**src/rtl/channel_combinator_core.sv**
```systemverilog
`timescale 1ns/1ps
// Merges high-gain ch1 and gain/offset-corrected low-gain ch2 into one stream; output registered, latency 1 clk.
// No backpressure: state advances on enable_3M. Optional calibration under `COMB_CALIB_EN.
module channel_combinator_core #(
  parameter int DATA_W    = 11,
  parameter int WIN_LOG2  = 6,
  parameter int GAIN_FRAC = 10
) (
  input  logic              clk,
  input  logic              reset,
  input  logic              enable_3M,
  input  logic              select,
  input  logic [DATA_W-1:0] data_c1,
  input  logic [DATA_W-1:0] data_c2,
  output logic [DATA_W-1:0] data_output
);

  localparam int GAIN_W = GAIN_FRAC + 2;
  localparam int PROD_W = DATA_W + GAIN_W + 1;
  localparam logic signed [PROD_W-1:0] SAT_MAX  = PROD_W'((1 << (DATA_W - 1)) - 1);
  localparam logic signed [PROD_W-1:0] SAT_MIN  = ~SAT_MAX;
  localparam logic [GAIN_W-1:0]        GAIN_ONE = GAIN_W'(1) << GAIN_FRAC;

  logic        [GAIN_W-1:0] w_gain;
  logic signed [DATA_W-1:0] w_offset;
  logic signed [PROD_W-1:0] w_prod;
  logic signed [PROD_W-1:0] w_corr;
  logic        [DATA_W-1:0] r_out;

  function automatic logic [DATA_W-1:0] f_sat(input logic signed [PROD_W-1:0] v);
    if (v > SAT_MAX)      return SAT_MAX[DATA_W-1:0];
    else if (v < SAT_MIN) return SAT_MIN[DATA_W-1:0];
    else                  return v[DATA_W-1:0];
  endfunction

  assign w_prod = $signed(data_c2) * $signed({1'b0, w_gain});
  assign w_corr = (w_prod >>> GAIN_FRAC) + PROD_W'(w_offset);

  always_ff @(posedge clk) begin
    if (reset)          r_out <= '0;
    else if (enable_3M) r_out <= select ? f_sat(w_corr) : data_c1;
  end
  assign data_output = r_out;

`ifdef COMB_CALIB_EN
  localparam int ACC_W  = DATA_W + WIN_LOG2;
  localparam int STEP_W = $clog2(GAIN_W);
  localparam logic [STEP_W-1:0] LAST_STEP = STEP_W'(GAIN_W - 1);

  typedef enum logic [1:0] {S_IDLE, S_DIV, S_UPD} state_t;
  state_t r_state;

  logic        [GAIN_W-1:0]   r_gain, r_quo, r_dlo;
  logic signed [DATA_W-1:0]   r_offset, r_m1, r_m2;
  logic signed [ACC_W-1:0]    r_s1, r_s2;
  logic        [ACC_W-1:0]    r_a1, r_a2, r_div, r_rem;
  logic        [WIN_LOG2-1:0] r_cnt;
  logic        [STEP_W-1:0]   r_step;
  logic                       r_ovf;

  logic        [DATA_W-1:0]          w_abs1, w_abs2;
  logic signed [ACC_W-1:0]           w_s1n, w_s2n;
  logic        [ACC_W-1:0]           w_a1n, w_a2n, w_dvd_hi, w_diff;
  logic        [ACC_W+GAIN_FRAC-1:0] w_dvd;
  logic        [ACC_W:0]             w_trial;
  logic                              w_ge;
  logic        [GAIN_W-1:0]          w_gnew;
  logic signed [PROD_W-1:0]          w_mprod, w_off_full;

  // -(-2^(DATA_W-1)) wraps to 2^(DATA_W-1), which is still correct read as unsigned
  assign w_abs1 = data_c1[DATA_W-1] ? (~data_c1) + DATA_W'(1) : data_c1;
  assign w_abs2 = data_c2[DATA_W-1] ? (~data_c2) + DATA_W'(1) : data_c2;
  assign w_s1n  = r_s1 + ACC_W'($signed(data_c1));
  assign w_s2n  = r_s2 + ACC_W'($signed(data_c2));
  assign w_a1n  = r_a1 + ACC_W'(w_abs1);
  assign w_a2n  = r_a2 + ACC_W'(w_abs2);

  // Only GAIN_W quotient bits are produced; a high part >= divisor means g >= 4.0
  assign w_dvd    = {w_a1n, {GAIN_FRAC{1'b0}}};
  assign w_dvd_hi = ACC_W'(w_dvd[ACC_W+GAIN_FRAC-1:GAIN_W]);
  assign w_trial  = {r_rem, r_dlo[GAIN_W-1]};
  assign w_ge     = w_trial >= {1'b0, r_div};
  assign w_diff   = w_ge ? ACC_W'(w_trial - {1'b0, r_div}) : w_trial[ACC_W-1:0];

  assign w_gnew     = r_ovf ? '1 : r_quo;
  assign w_mprod    = r_m2 * $signed({1'b0, w_gnew});
  assign w_off_full = PROD_W'(r_m1) - (w_mprod >>> GAIN_FRAC);

  always_ff @(posedge clk) begin
    if (reset) begin
      r_state <= S_IDLE;
      r_gain <= GAIN_ONE;   r_offset <= '0;
      r_s1 <= '0; r_s2 <= '0; r_a1 <= '0; r_a2 <= '0; r_cnt <= '0;
      r_m1 <= '0; r_m2 <= '0; r_div <= '0; r_rem <= '0;
      r_dlo <= '0; r_quo <= '0; r_step <= '0; r_ovf <= 1'b0;
    end else begin
      case (r_state)
        S_DIV: begin
          r_rem  <= w_diff;
          r_dlo  <= r_dlo << 1;
          r_quo  <= {r_quo[GAIN_W-2:0], w_ge};
          r_step <= r_step + STEP_W'(1);
          if (r_step == LAST_STEP) r_state <= S_UPD;
        end
        S_UPD: begin
          r_gain   <= w_gnew;
          r_offset <= f_sat(w_off_full);
          r_state  <= S_IDLE;
        end
        S_IDLE:  ;
        default: r_state <= S_IDLE;
      endcase
      if (enable_3M) begin
        r_cnt <= r_cnt + WIN_LOG2'(1);
        if (r_cnt == '1) begin
          r_s1 <= '0; r_s2 <= '0; r_a1 <= '0; r_a2 <= '0;
          // An all-zero ch2 window gives no ratio: skip the division and keep the old values
          if (w_a2n != '0) begin
            r_m1    <= w_s1n[ACC_W-1:WIN_LOG2];
            r_m2    <= w_s2n[ACC_W-1:WIN_LOG2];
            r_div   <= w_a2n;
            r_rem   <= w_dvd_hi;
            r_dlo   <= w_dvd[GAIN_W-1:0];
            r_ovf   <= w_dvd_hi >= w_a2n;
            r_quo   <= '0;
            r_step  <= '0;
            r_state <= S_DIV;
          end
        end else begin
          r_s1 <= w_s1n; r_s2 <= w_s2n; r_a1 <= w_a1n; r_a2 <= w_a2n;
        end
      end
    end
  end

  assign w_gain   = r_gain;
  assign w_offset = r_offset;
`else
  assign w_gain   = GAIN_ONE;
  assign w_offset = '0;
`endif

endmodule

```
**config.mk**
```make
export PLATFORM = asap7
export DESIGN_NAME = channel_combinator_core
export DESIGN_NICKNAME = d
export VERILOG_FILES = /design/src/rtl/channel_combinator_core.sv
export SDC_FILE = /design/constraint.sdc
export NUM_CORES = 1
export LEC_CHECK = 0
export BUFFER_PORTS_ARGS = -buffer_cell BUFx2_ASAP7_75t_R
export CORE_UTILIZATION = 45
export CORNER = BC
export CTS_CLUSTER_SIZE = 25
export DETAILED_ROUTE_END_ITERATION = 12
export GPL_TIMING_DRIVEN = 0
export HOLD_SLACK_MARGIN = 10.0
export PLACE_DENSITY = 0.79
export SLEW_MARGIN = 20
export SYNTH_ARGS = -nofsm -noshare
export SYNTH_HDL_FRONTEND = slang
export SYNTH_SLANG_ARGS = --single-unit
```
**constraint.sdc**
```tcl
# times in ps, capacitances in fF
create_clock -name clk -period 100 [get_ports clk]
set_input_delay 20 -clock clk [delete_from_list [all_inputs] [get_ports clk]]
set_output_delay 20 -clock clk [all_outputs]
set_load 5 [all_outputs]
```
==> metrics.txt <==
outcome=complete, but fails checks; failing checks=negative setup slack; initial core utilization=between 40% and 50%; First DRT Iteration DRCs=4; M4 wire len=roughly 21 µm; Clock Path Buffers=2; Crit path max-delay family=flip-flops; M2 wire length=roughly 73 µm; layout cell share with drive strength beyond 1=55.9%; Crit Path Class=flip-flop to primary output; Power per Cell Area=around 31000 nW/µm²; Area growth, synth to finish=60.0%; Setup WS post-layout=-17.7 ps; Final Critical Period=between 100 and 150 ps; reg2reg end=data_output[0]; clock sinks=11; share of the core filled with cells=between 70% and 80%; Slew HR=between 80% and 90%; Synth area leader=DFFHQNx1; DR WL M3=86 µm; RSZ-0062 raised after global routing=yes; post-synthesis simple-gate area fraction=10.9%; Wirelength per Cell=~1.3 µm; GPL Wtd Cong=0.485; DRC viols=0; worst-path fanout max=2; HPWL Detailed=~150 µm; Final Setup Violations=11; most common cell after layout, fill and taps aside=BUFx2; Seq/Total Area, Yosys=36.4%; Max Cap Viol=0; CP bufs+invs=2; drt first pass iters=2; crit start category=flip-flop; period utilization=118%; Die X=6.43 µm; dominant cells by area after synthesis=DFFHQNx1, AOI211x1, OA211x2; Setup Skew=0 ps; crit-path cells=INVx1 -> BUFx3; Post-Syn Nets=around 100; leakage=7.67 nW; WHS Path Cells=3; GRT Util Overall=between 6 and 7%; Slew Viols, Final=0; R2R Setup Slk=about 12 ps; final wirelength=between 200 and 250 µm; CTS tree=built; FF-to-FF Start=data_output[0]; Hold Path Sink=data_output[7]; root buf cell=BUFx2; largest net degree at the start of global routing=11; Vias=~840; first-pass GRT wire length=approximately 330 µm; diodes inserted=0; full die area=~41 µm²; Mapped Cells=72; post-synth top area share=around 36%; clock latency on the worst-skew pair=just under 30 ps; Clock transition at path regs=16 ps; f_max=about 8.5 GHz; Worst setup EP type=primary output; Ports=37; Inst Count DP=140; most frequent cells in the layout=BUFx2, BUFx3, INVx1; CP max-delay cell=DFFHQNx1; HP Start=enable_3M; R2R cell count=3; Fillers=118; Core Rows=16; Core Region=18.9 µm²; NumNets Final=between 150 and 200; VDD IR max=around 8.5 mV; synth unique cells=7; largest family of logic cells by synthesized area=compound AO/OA/AOI/OAI gates; slowest cell delay on critical path=approximately 40 ps; vias in the first global route=about 860; post-synthesis compound-gate area fraction=between 30% and 40%; IO Port Bufs=36; worst slew pin tran=38.4 ps; Post-Layout Cell Count=~160; Adder-Cell Fraction of Synth Area=0%; syn avg cell area=about 0.12 µm²; min-delay worst type=input port to flip-flop; data required time of the worst path=around 80 ps; H-tree levels=1; Post-Syn Area=8.82 µm²; post-route ant nets=0; Hold WS=about 11 ps; vias per cell=about 5.3; FF+latch count, synth=11; XOR/XNOR Fraction of Synth Area=0%; GRT overflow=0; final hold violations=0; max FFs per register=11; cts bufs inserted=3; Die Height=approximately 6.4 µm; dpl ws=-11.9 ps; Critical Path AT=98 ps; Synth Warn #=1
==> layout make-up <==
type,count,area [µm²],share of cell area (%)
Sequential cell,11,3.21,22.7
Inverter,23,1.01,7.13
Multi-Input combinational cell,33,4.17,29.5
Clock buffer,4,0.292,2.07
Timing Repair Buffer,51,4.07,28.8
Tap cell,32,0.933,6.61
Buffer,5,0.437,3.10
==> synth_stat cells <==
cell	n
AOI211x1	11
OA211x2	11
INVx1	23
BUFx6f	1
BUFx2	4
NAND2x1	11
DFFHQNx1	11
==> metrics by stage <==
step	area, µm²	setup TNS (ps)	power, mW
final	14.1	-164	0.441
after floorplan	8.82	0	0.264
after global placement	12.4	-116	0.307
after detailed placement	12.4	-120	0.308
after CTS	13.8	-164	0.436
after global routing	14.1	-196	0.453
==> worst register-to-register path, stage delays in order (launching register included) <==
cell	delay, ps
DFFHQNx1	40
BUFx3	16
BUFx3	12
AOI211x1	10
==> layer usage <==
| metal | vias to the layer above | global-route usage, % | part of all wire (%) |
|---|---|---|---|
| M1 | 341 | - | - |
| M2 | 409 | 12.2 | 36 |
| M3 | 67 | 10.9 | 42 |
| M4 | 25 | 2.83 | 10 |
| M5 | 0 | 4.76 | 12 |
| M6 | 0 | 0 | 0 |
| M7 | - | 0 | 0 |
==> cells by family (layout without fill, tap and decap cells) <==
| family | count (synthesis) | in the layout |
|---|---|---|
| compound gates | 22 | 22 |
| buf+inv | 28 | 83 |
| flops | 11 | 11 |
| simple gates | 11 | 11 |
==> power by group <==
| part | switching [mW] | internal, mW | total (mW) |
|---|---|---|---|
| logic | 0.0686 | 0.0764 | 0.145 |
| registers | 0.00710 | 0.179 | 0.186 |
| clock network | 0.0571 | 0.0531 | 0.110 |
| total | 0.133 | 0.308 | 0.441 |
==> repair_timing <==
item | CTS | global route
setup buffers | 9 | 4
gates resized for setup | 11 | 0
hold buffers | 2 | 0
endpoints found under the hold margin | 1 | 0
setup endpoints to repair | 11 | 11
==> worst max path at each step <==
stage | start | slack (ps) | cells after the start | endpoint
6_report | data_output[2] | -18 | 2 | data_output[2]
4_1_cts | data_output[2] | -17 | 2 | data_output[2]
2_1_floorplan | enable_3M | 12 | 3 | data_output[0]
5_1_grt | data_output[2] | -20 | 2 | data_output[2]
3_5_place_dp | select | -12 | 5 | data_output[0]
3_3_place_gp | select | -11 | 5 | data_output[9]
Note: power is estimated with default switching activity, not from simulation.
